**src/rtl/pc_sequencer.sv**
```systemverilog
// Instruction sequencer for an 8-bit program counter: fetches one opcode per
// instruction and drives the counter's Load/CountEn/A, with a small return stack.
module pc_sequencer #(
    parameter int                WIDTH       = 8,
    parameter int                STACK_DEPTH = 4,
    parameter logic [WIDTH-1:0]  RESET_VEC   = '0
) (
    input  logic                               Clk,
    input  logic                               nReset,
    input  logic                               Start,
    input  logic                               InstrValid,
    input  logic [2:0]                         Opcode,
    input  logic [WIDTH-1:0]                   Target,
    input  logic                               CondZ,
    input  logic [WIDTH-1:0]                   PcIn,
    output logic                               PcLoad,
    output logic                               PcCountEn,
    output logic [WIDTH-1:0]                   PcA,
    output logic                               InstrReq,
    output logic                               Busy,
    output logic                               Halted,
    output logic                               Error,
    output logic [$clog2(STACK_DEPTH+1)-1:0]   StackLevel,
    output logic [2:0]                         dbg_state
);

    localparam int LW = $clog2(STACK_DEPTH + 1);
    localparam int PW = (STACK_DEPTH > 1) ? $clog2(STACK_DEPTH) : 1;

    localparam logic [2:0] OP_NOP  = 3'd0;
    localparam logic [2:0] OP_JMP  = 3'd1;
    localparam logic [2:0] OP_BRZ  = 3'd2;
    localparam logic [2:0] OP_CALL = 3'd3;
    localparam logic [2:0] OP_RET  = 3'd4;
    localparam logic [2:0] OP_HALT = 3'd5;

    typedef enum logic [2:0] {
        S_IDLE    = 3'd0,
        S_LOADVEC = 3'd1,
        S_FETCH   = 3'd2,
        S_EXEC    = 3'd3,
        S_HALTED  = 3'd4,
        S_ERROR   = 3'd5
    } state_t;

    state_t             state;
    logic [2:0]         instr_op;
    logic [WIDTH-1:0]   stack_mem [STACK_DEPTH];
    logic [PW-1:0]      push_idx;
    logic [PW-1:0]      top_idx;
    logic               stack_full;
    logic               stack_empty;

    assign push_idx    = StackLevel[PW-1:0];
    assign top_idx     = push_idx - PW'(1);
    assign stack_full  = (StackLevel == LW'(STACK_DEPTH));
    assign stack_empty = (StackLevel == '0);
    assign dbg_state   = state;

    // PC controls for EXEC are decoded while accepting the instruction in FETCH,
    // so during EXEC they come straight from flops.
    always_ff @(posedge Clk or negedge nReset) begin
        if (!nReset) begin
            state      <= S_IDLE;
            instr_op   <= '0;
            StackLevel <= '0;
            PcLoad     <= 1'b0;
            PcCountEn  <= 1'b0;
            PcA        <= '0;
            InstrReq   <= 1'b0;
            Busy       <= 1'b0;
            Halted     <= 1'b0;
            Error      <= 1'b0;
            for (int i = 0; i < STACK_DEPTH; i++) stack_mem[i] <= '0;
        end else begin
            case (state)
                S_IDLE, S_HALTED, S_ERROR: begin
                    if (Start) begin
                        state      <= S_LOADVEC;
                        StackLevel <= '0;
                        PcLoad     <= 1'b1;
                        PcA        <= RESET_VEC;
                        Busy       <= 1'b1;
                        Halted     <= 1'b0;
                        Error      <= 1'b0;
                    end
                end
                S_LOADVEC: begin
                    state    <= S_FETCH;
                    PcLoad   <= 1'b0;
                    PcA      <= '0;
                    InstrReq <= 1'b1;
                end
                S_FETCH: begin
                    if (InstrValid) begin
                        state    <= S_EXEC;
                        InstrReq <= 1'b0;
                        instr_op <= Opcode;
                        case (Opcode)
                            OP_NOP: PcCountEn <= 1'b1;
                            OP_JMP: begin
                                PcLoad <= 1'b1;
                                PcA    <= Target;
                            end
                            OP_BRZ: begin
                                if (CondZ) begin
                                    PcLoad <= 1'b1;
                                    PcA    <= Target;
                                end else begin
                                    PcCountEn <= 1'b1;
                                end
                            end
                            OP_CALL: begin
                                if (!stack_full) begin
                                    PcLoad <= 1'b1;
                                    PcA    <= Target;
                                end
                            end
                            OP_RET: begin
                                if (!stack_empty) begin
                                    PcLoad <= 1'b1;
                                    PcA    <= stack_mem[top_idx];
                                end
                            end
                            default: ;
                        endcase
                    end
                end
                S_EXEC: begin
                    PcLoad    <= 1'b0;
                    PcCountEn <= 1'b0;
                    PcA       <= '0;
                    case (instr_op)
                        OP_NOP, OP_JMP, OP_BRZ: begin
                            state    <= S_FETCH;
                            InstrReq <= 1'b1;
                        end
                        OP_CALL: begin
                            if (stack_full) begin
                                state <= S_ERROR;
                                Busy  <= 1'b0;
                                Error <= 1'b1;
                            end else begin
                                stack_mem[push_idx] <= PcIn + WIDTH'(1);
                                StackLevel          <= StackLevel + LW'(1);
                                state               <= S_FETCH;
                                InstrReq            <= 1'b1;
                            end
                        end
                        OP_RET: begin
                            if (stack_empty) begin
                                state <= S_ERROR;
                                Busy  <= 1'b0;
                                Error <= 1'b1;
                            end else begin
                                StackLevel <= StackLevel - LW'(1);
                                state      <= S_FETCH;
                                InstrReq   <= 1'b1;
                            end
                        end
                        OP_HALT: begin
                            state  <= S_HALTED;
                            Busy   <= 1'b0;
                            Halted <= 1'b1;
                        end
                        default: begin
                            state <= S_ERROR;
                            Busy  <= 1'b0;
                            Error <= 1'b1;
                        end
                    endcase
                end
                default: state <= S_IDLE;
            endcase
        end
    end

endmodule

```
**config.mk**
```make
export PLATFORM = ihp-sg13g2
export DESIGN_NAME = pc_sequencer
export DESIGN_NICKNAME = d
export VERILOG_FILES = /design/src/rtl/pc_sequencer.sv
export SDC_FILE = /design/constraint.sdc
export NUM_CORES = 1
export LEC_CHECK = 0
export BUFFER_PORTS_ARGS = -buffer_cell sg13g2_buf_2
export CELL_PAD_IN_SITES_DETAIL_PLACEMENT = 1
export CELL_PAD_IN_SITES_GLOBAL_PLACEMENT = 2
export CORE_UTILIZATION = 36
export CTS_CLUSTER_DIAMETER = 120
export DETAILED_ROUTE_END_ITERATION = 7
export MAX_ROUTING_LAYER = Metal4
export PLACE_DENSITY_LB_ADDON = 0.25
export SLEW_MARGIN = 20
export SYNTH_ARGS = -nofsm -noshare
export SYNTH_HDL_FRONTEND = slang
export SYNTH_SLANG_ARGS = --single-unit
```
**constraint.sdc**
```tcl
create_clock -name Clk -period 1.1 [get_ports Clk]
set_input_delay 0.055 -clock Clk [delete_from_list [all_inputs] [get_ports Clk]]
set_output_delay 0.055 -clock Clk [all_outputs]
set_load 0.02 [all_outputs]
```
* Word-level counts from Yosys, hierarchy flattened
Index checks and enable logic that the tools add are counted.
** Storage, ports and cells
- Register bits after elaboration :: 55
- Word-level logic and storage cells :: 128
- Output and inout bits :: 20
** Operators by class
- Magnitude comparators :: 3
- Mux-type cells :: 49
- Eq/ne operators :: 32
- $add $sub $neg :: 4
- Reduce and logical (&&, ||, !) cells :: 23
- Bitwise logic cells :: 3
** Operator list (number)
- two-way mux 8 bit :: 8
- bitwise mux 32 bit :: 1
- one-hot mux 8 bit (4 select lines) :: 1
- inequality test 3 bit, second input constant :: 10
- one-hot mux 3 bit (4 select lines) :: 2
- one-hot mux 8 bit (3 select lines) :: 1
- two-way mux 3 bit :: 7
- AND reduction 5 bit :: 4
- equality test 3 x 2 -> 1 bit, second input constant :: 6
- equality test 3 bit, second input constant :: 6
- binary-select mux 8 bit (select 2 bit) :: 1
- demux 8 bit (select 2 bit) :: 1
- one-hot mux 1 bit (3 select lines) :: 5
- two-way mux 1 bit :: 14
- logical NOT 3 bit :: 4
- one-hot mux 3 bit (2 select lines) :: 2
- inequality test 2 bit, second input constant :: 5
- one-hot mux 1 bit (2 select lines) :: 5
- equality test 3 x 1 -> 1 bit, second input constant :: 3
- adder 8 x 1 -> 8 bit, second input constant :: 1
- AND reduction 7 bit :: 1
- greater-or-equal comparator 3 bit, second input constant :: 2
- inverter 2 -> 3 bit :: 2
- AND reduction 3 bit :: 2
- 16 further kinds :: 20

* Logic depth before layout (Yosys ltp)
Gate-level depths: netlist (run 1).
- Depth in word-level cells :: 9
- Mapped depth :: 8

* Worst setup path after synthesis (run 1)
OpenSTA, ideal clock, no wires.
- Path kind :: register to register
- From :: register state[0], in the netlist dbg_state[0]
- To :: register stack_mem[15] in the netlist's numbering
- Path buffers :: 2
- Required time :: 0.980 ns
- Data arrival time :: 1.032 ns
- Library setup time :: 0.120 ns
- Slack :: -0.052 ns
- Stages on the path, launching flop included :: 7
- Cell sequence :: dfrbpq_1 -> buf_8 -> nand3b_1 -> nor4_2 -> buf_8 -> nor2_2 -> a21oi_2
** On the way
- Word-level cells in the longest chain between the ends :: 2
** RTL lines
- start, declared :: RTL line 46 : state_t state;
- start signal, assigned :: RTL line 64 : state <= S_IDLE;
- start signal, assigned :: RTL line 79 : state <= S_LOADVEC;
- start signal, assigned :: RTL line 89 : state <= S_FETCH;
- equality test 3 x 2 -> 1 bit :: RTL line 76 : case (state)
- AND reduction 3 bit (no line)
- end signal, assigned by index :: RTL line 144 : stack_mem[push_idx] <= PcIn + WIDTH'(1);
- end, declared :: RTL line 48 : logic [WIDTH-1:0] stack_mem [STACK_DEPTH];
Every way passes these cells.
A chain may end at the register's enable or synchronous reset.

* Worst setup path in the final report (run 1)
- From :: register state[2], in the netlist dbg_state[2]
- To :: register PcA[0]
** On the way
- Word-level cells in the longest chain between the ends :: 4
** RTL lines
- equality test 3 bit, or another cell as far along :: RTL line 76
- OR reduction 3 bit or OR reduction 2 bit (tied branches)
- inequality test 2 bit (no line) or nonzero test 3 bit (tied branches)
- AND reduction 7 bit (no line)
- end signal, assigned :: RTL line 103 : PcA <= Target;
- end signal, assigned :: RTL line 108 : PcA <= Target;
- end signal, assigned :: RTL line 116 : PcA <= Target;
- end, declared :: RTL line 18 : output logic [WIDTH-1:0] PcA,
Parallel ways exist; a longest one is shown, timed or not.

==> implementation parameters, run 1 <==
Parameter                              Value

Run status
  Run status    completed

Global routing
  Initial antenna violation count    0
  Pin count of the biggest net entering global routing    9
  Remaining global-route overflow    0
  Via count of the first global-routing pass    2552
  GR Util All Layers    8.48%
  First-pass GRT wire length    16400 microns

Final layout
  Antenna diodes    0
  Final Util    44.0%
  Most used cells in the layout excluding fill and tap cells    buf_2 (59), dfrbpq_1 (49), nor2_1 (35)
  Area taken by multi-input logic gates    2150 sq um
  Post-route cell area    6140 sq um
  Layout overhead on the synthesized area    19.1%
  Storage element area    2710 sq um
  Proportion of layout cells with a drive suffix above 1    28.2%
  Layout net count    394
  Filler cell count    957
  Most common cell after layout, fill and taps aside    buf_2

Worst setup path
  Crit path arrival time    1.17 ns
  Data required time of the critical path    1.21 ns
  FF-to-FF End    PcA[0]$_DFFE_PN0P_
  Worst-case register-to-register setup slack    between 0.03 and 0.04 ns
  Element type at the critical path end    flop
  Startpoint type of the worst setup path    flop
  Maximum fanout along the worst path    8
  Critical Path Start    dbg_state[2]$_DFFE_PN0P_
  Type of the setup path with the least slack    reg -> reg
  Reg2reg path depth    7
  Worst R2R Start    dbg_state[2]$_DFFE_PN0P_
  Capture point of the critical path    PcA[0]$_DFFE_PN0P_

Route
  Metal2 Routed Length    approximately 5500 microns
  Routed length on Metal3    4640 microns
  Number of nets with antenna violations after detailed routing    0
  Routed vias    2225
  Average detailed-routed wire length per instance    27.6 microns
  Drt first pass iters    4
  Final wirelength    10300 microns
  Metal4 WL    126 microns
  Initial drt markers    90
  Number of vias per cell    5.97
  Drc violations    0

Clock network
  H-tree depth reported by CTS    3
  Sinks on Clock Net    55
  Worst-Skew Late Latency    0.24 ns
  Worst-path clk slew    0.06 ns
  Max Buffers Root-to-Sink    2
  CTS tree    built
  Cell at the root of the clock tree    buf_4
  TritonCTS buffer count    9

Floorplan
  Y dimension of the die    155 microns
  Well tap count    0
  Die Area    23900 sq um
  Core footprint    about 14000 sq um
  Row cnt    31
  Initial Utilization    a little under two fifths
  Horizontal extent of the die    155 microns
  # IOs    44

Yosys
  Xor-xnor portion of the synthesized cell area    2.25%
  Netlist area before placement    between 5000 and 6000 sq um
  Top cells by area, synth    dfrbpq_1 (52%), mux2_1 (6.0%), mux4_1 (5.9%), a21oi_1 (5.8%), nor2_1 (5.2%)
  Synth unique cells    30
  Leading area contributor after synthesis    dfrbpq_1
  Synthesis-stage register bit count    between 50 and 60
  Portion of synthesized cell area occupied by the leading cell type    52.3%
  Simple logic cell fraction of the synthesized area    16.5%
  Number of warning messages in the yosys log    1
  Compound-cell area share of the yosys netlist    10.2%
  Syn Area/Cell    roughly 19 sq um
  Largest family of logic cells by synthesized area    simple AND/OR/NAND/NOR gates
  Number of instances in the synthesized netlist    272
  Sequential-to-total area share from yosys stat    52.3%
  Number of nets produced by synthesis    296
  Proportion of synthesized area in mux cells    12.3%

Place
  Port Buf Inserts    43
  Area post-placement    approximately 5800 sq um
  DP Wirelength    about 8000 microns
  Final estimated routing congestion in global placement    a little under 0.6

Flow run
  Max-capacitance violation count    0

STA
  Post-route clock period utilization    96.4%
  RSZ-0062 raised after global routing    true
  Actual transition at the worst max-transition pin    ~0.24 ns
  Max-fanout violation count    0
  Worst setup skew after layout    0.00741 ns
  Maximum clock frequency    about 0.94 GHz
  Final count of negative-setup-slack endpoints    0
  Final hold vios    0
  Relative max-transition margin    ~90%
  Max-slew violation count    0
  Crit path time final    between 1 and 1.5 ns

Power
  VDD IR-drop max    8.07 mV
  Final Power    ~6.4 mW
  Leakage power total    491 nW
  Pwr per Cell Area    1040 nW/um^2

Hold path
  Worst Hold Class    in -> reg
==> per-stage QoR <==
stage	cells	hold WS, ns	worst slack [ns]	TNS [ns]
3_5_place_dp	352	0.223	-0.0419	-0.291
3_3_place_gp	352	0.220	-0.0389	-0.257
5_1_grt	373	0.0178	-0.0372	-0.463
6_report	373	0.0195	0.0395	0
4_1_cts	367	0.00459	0.00861	0
2_1_floorplan	272	0.136	-0.0176	-0.0873
==> timing repair <==
item,CTS,global route
gates resized for setup,6,27
endpoints found under the hold margin,1,0
pin swaps,1,6
setup buffers,0,6
gates cloned,0,0
hold buffers,1,0
endpoints found under the setup margin,13,41
==> routing by layer <==
metal   vias up  global-route usage (%)  share of wire [%]
Metal3       17                    9.77                 45
Metal4        0                       0                1.2
Metal5        -                       -                  0
Metal1     1198                       -                  -
Metal2     1010                    15.3                 54
==> area by class of cell <==
| class | instances | area share [%] |
|---|---|---|
| inverter | 18 | 1.66 |
| multi-input combinational | 184 | 35.0 |
| clock inverter | 1 | 0.0887 |
| clock buffer | 13 | 2.60 |
| timing repair buffer | 102 | 16.6 |
| sequential | 55 | 44.1 |
==> sequential cells by signal, indices dropped and copies added (netlist names) <==
register and flops:
stack_mem 32, PcA 8, StackLevel 3, dbg_state 3
instr_op 3, Busy 1, Error 1, Halted 1
InstrReq 1, PcCountEn 1, PcLoad 1
==> worst min path at each step <==
stage,from,to,depth (start not counted)
floorplan,Start,dbg_state[2]$_DFFE_PN0P_,1
global placement,Start,dbg_state[2]$_DFFE_PN0P_,2
detailed placement,Start,dbg_state[2]$_DFFE_PN0P_,2
CTS,InstrValid,PcCountEn$_DFFE_PN0P_,3
global route,InstrValid,PcCountEn$_DFFE_PN0P_,3
finish,InstrValid,PcCountEn$_DFFE_PN0P_,3
==> kinds of logic (layout without fill, tap and decap cells) <==
group                     Yosys count  after routing
xor gates and xnor gates            8              8
buffers and inverters              33            134
and+or+nand+nor                    94             94
DFF                                55             55
AOI/OAI and AO/OA                  56             56
muxes                              26             26
==> cells in the mapped netlist <==
cell and count:
o21ai_1 19, nand3_1 6, mux2_2 1, buf_1 3
or2_1 3, nand2_1 9, nand2b_1 5, nor2b_1 3
mux2_1 17, inv_1 18, buf_4 3, nor2_1 37
buf_8 6, xor2_1 3, and2_1 5, or3_1 1
nor2_2 3, and4_1 1, xnor2_1 5, nor3_2 1
nor4_2 1, mux4_1 8, a21o_1 1, and3_1 5
dfrbpq_1 55, nand4_1 12, a21oi_2 3, nand3b_1 2
buf_2 3, a21oi_1 33
==> worst max-delay path: stages (launching register included) <==
cell,delay [ns]
dfrbpq_2,0.20
buf_2,0.11
inv_1,0.07
nand3_1,0.13
nor2_2,0.14
buf_8,0.11
nand4_1,0.12
o21ai_1,0.06
==> where the power goes <==
group	internal [mW]	switching, mW
sequential	3.41	0.192
clock	0.346	0.445
combinational	0.928	1.03
(Power assumes the default switching activity.)
==> inputs of run 2 (changes only) <==
--- a/config.mk
+++ b/config.mk
@@ -5,7 +5,7 @@
 export SDC_FILE = /design/constraint.sdc
 export NUM_CORES = 1
 export LEC_CHECK = 0
-export BUFFER_PORTS_ARGS = -buffer_cell sg13g2_buf_2
+export BUFFER_PORTS_ARGS = -buffer_cell sg13g2_buf_1
 export CELL_PAD_IN_SITES_DETAIL_PLACEMENT = 1
 export CELL_PAD_IN_SITES_GLOBAL_PLACEMENT = 2
 export CORE_UTILIZATION = 36
==> run 2 against run 1 <==
Sequential cell count is the same. Clock power is 3.9% higher. Clock skew down 0.0029 ns. Cell count rose by 0.54%. Maximum frequency is 3.1% lower.
==> implementation parameters, run 2 (synthesis results as in run 1) <==
Parameter                              Value

Run status
  Run status    completed

Final layout
  Antenna diodes    0
  Storage element area    2700 sq um
  Area taken by multi-input logic gates    2160 sq um
  Most used cells in the layout excluding fill and tap cells    buf_1 (78), dfrbpq_1 (52), nor2_1 (34)
  Layout overhead on the synthesized area    18.3%
  Proportion of layout cells with a drive suffix above 1    between 10% and 20%
  Filler cell count    971
  Max reg flops    32
  Most common cell after layout, fill and taps aside    buf_1
  Largest regs    stack_mem: 32 flops, PcA: 8 flops
  Largest reg by FF count    stack_mem
  Layout net count    394
  Post-Layout Cell Count    roughly 380

Clock network
  Max Buffers Root-to-Sink    2
  Worst-path clk slew    0.05 ns
  Cell at the root of the clock tree    buf_4
  H-tree depth reported by CTS    3
  Worst-Skew Late Latency    approximately 0.24 ns
  CTS tree    built
  TritonCTS buffer count    9
  Sinks on Clock Net    55

Global routing
  First-pass GRT wire length    16000 microns
  Via count of the first global-routing pass    2522
  Remaining global-route overflow    0
  GR Util All Layers    8.29%
  Initial antenna violation count    0
  Pin count of the biggest net entering global routing    9

Place
  Final estimated routing congestion in global placement    0.588
  Cells after DPL    around 350
  Port Buf Inserts    43
  DP Wirelength    7830 microns

Route
  Average detailed-routed wire length per instance    ~27 microns
  Number of nets with antenna violations after detailed routing    0
  Number of vias per cell    6.07
  Drt first pass iters    4
  Routed vias    between 2000 and 2500
  Drc violations    0
  Final wirelength    between 10000 and 15000 microns
  Initial drt markers    between 100 and 150

Floorplan
  Die Area    23900 sq um
  Well tap count    0
  Row cnt    31
  Core footprint    between 10000 and 15000 sq um
  # IOs    44
  Initial Utilization    between 30% and 40%
  Horizontal extent of the die    155 microns
  Y dimension of the die    about 150 microns

Power
  Pwr per Cell Area    1040 nW/um^2
  Final Power    between 6 and 7 mW
  Leakage power total    490 nW
  VDD IR-drop max    7.41 mV

STA
  Max-fanout violation count    0
  Final count of negative-setup-slack endpoints    0
  Post-route clock period utilization    99.5%
  Relative max-transition margin    approximately nine tenths
  Actual transition at the worst max-transition pin    roughly 0.24 ns
  Maximum clock frequency    0.914 GHz
  RSZ-0062 raised after global routing    true
  Worst setup skew after layout    roughly 0.0045 ns
  Crit path time final    1.09 ns
  Max-slew violation count    0
  Sum Neg Setup Slack    0 ns
  Final hold vios    0

Worst setup path
  Critical path's top delay family    simple AND/OR/NAND/NOR gates
  Library cell contributing the largest single delay on the critical path    dfrbpq_2
  Startpoint type of the worst setup path    flop
  Worst-case register-to-register setup slack    between 0.005 and 0.006 ns
  Sequence of cells on the critical path    or2_1 > o21ai_1 > nand4_1 > buf_2 > buf_4 > nand4_1 > o21ai_1
  Data required time of the critical path    approximately 1.2 ns
  Crit path arrival time    1.23 ns
  Element type at the critical path end    flop
  Stage delay of the slowest cell on the critical path    0.22 ns
  Buffering stage count on the worst path with inverters included    2
  Type of the setup path with the least slack    reg -> reg
  Maximum fanout along the worst path    8

Flow run
  Max-capacitance violation count    0

Hold path
  Worst Hold Class    in -> reg
[run 2: repair_timing]
item                       in CTS  in global routing
pin swaps                       2                 12
hold buffers                    1                  0
setup buffers                   1                 10
setup endpoints to repair      20                 50
hold endpoints to repair        1                  0
resized for setup               6                 24
[run 2: worst paths after layout]
check / from / to / cells after the start
max: StackLevel[0]$_DFFE_PN0P_ / PcA[7]$_DFFE_PN0P_ / 7
min: InstrValid / PcCountEn$_DFFE_PN0P_ / 3
max reg2reg: StackLevel[0]$_DFFE_PN0P_ / PcA[7]$_DFFE_PN0P_ / 7
min reg2reg: Error$_DFFE_PN0P_ / Error$_DFFE_PN0P_ / 2
max in group asynchronous: nReset / stack_mem[17]$_DFFE_PN0P_ / 2
min in group asynchronous: nReset / stack_mem[30]$_DFFE_PN0P_ / 1
[run 2: tightest hold or removal path, delay by kind of cell]
| family | cells | cell delay, ns |
|---|---|---|
| simple gates | 1 | 0.06 |
| buf+inv | 1 | 0.09 |
| compound gates | 1 | 0.06 |
[run 2: power by group]
part	total, mW	internal, mW	switching [mW]
registers	3.60	3.41	0.197
logic	1.91	0.886	1.02
clock network	0.822	0.366	0.455
[run 2: per-stage QoR]
step,utilization [%],hold WS (ns),worst slack (ns),cell area (sq um)
6_report,43.7,0.0429,0.00578,6100
2_1_floorplan,-,0.136,-0.0176,5160
3_5_place_dp,40.9,0.239,-0.0400,5710
5_1_grt,43.7,0.0374,-0.0355,6100
4_1_cts,42.5,0.0295,0.0000846,5930
3_3_place_gp,40.9,0.255,-0.00518,5710
[run 2: per-layer routing]
metal / GRT usage (%) / routed length [microns] / vias up
Metal1: - / - / 1199
Metal2: 14.9 / 5430 / 1064
Metal3: 9.57 / 4700 / 12
Metal4: 0 / 91 / 0
Metal5: - / 0 / -
[run 2: cell type report]
type / instances / area share (%)
Sequential cell: 55 / 44.3
Multi-Input combinational cell: 184 / 35.3
Timing Repair Buffer: 102 / 15.9
Clock buffer: 15 / 2.86
Inverter: 18 / 1.61
Clock inverter: 1 / 0.0892
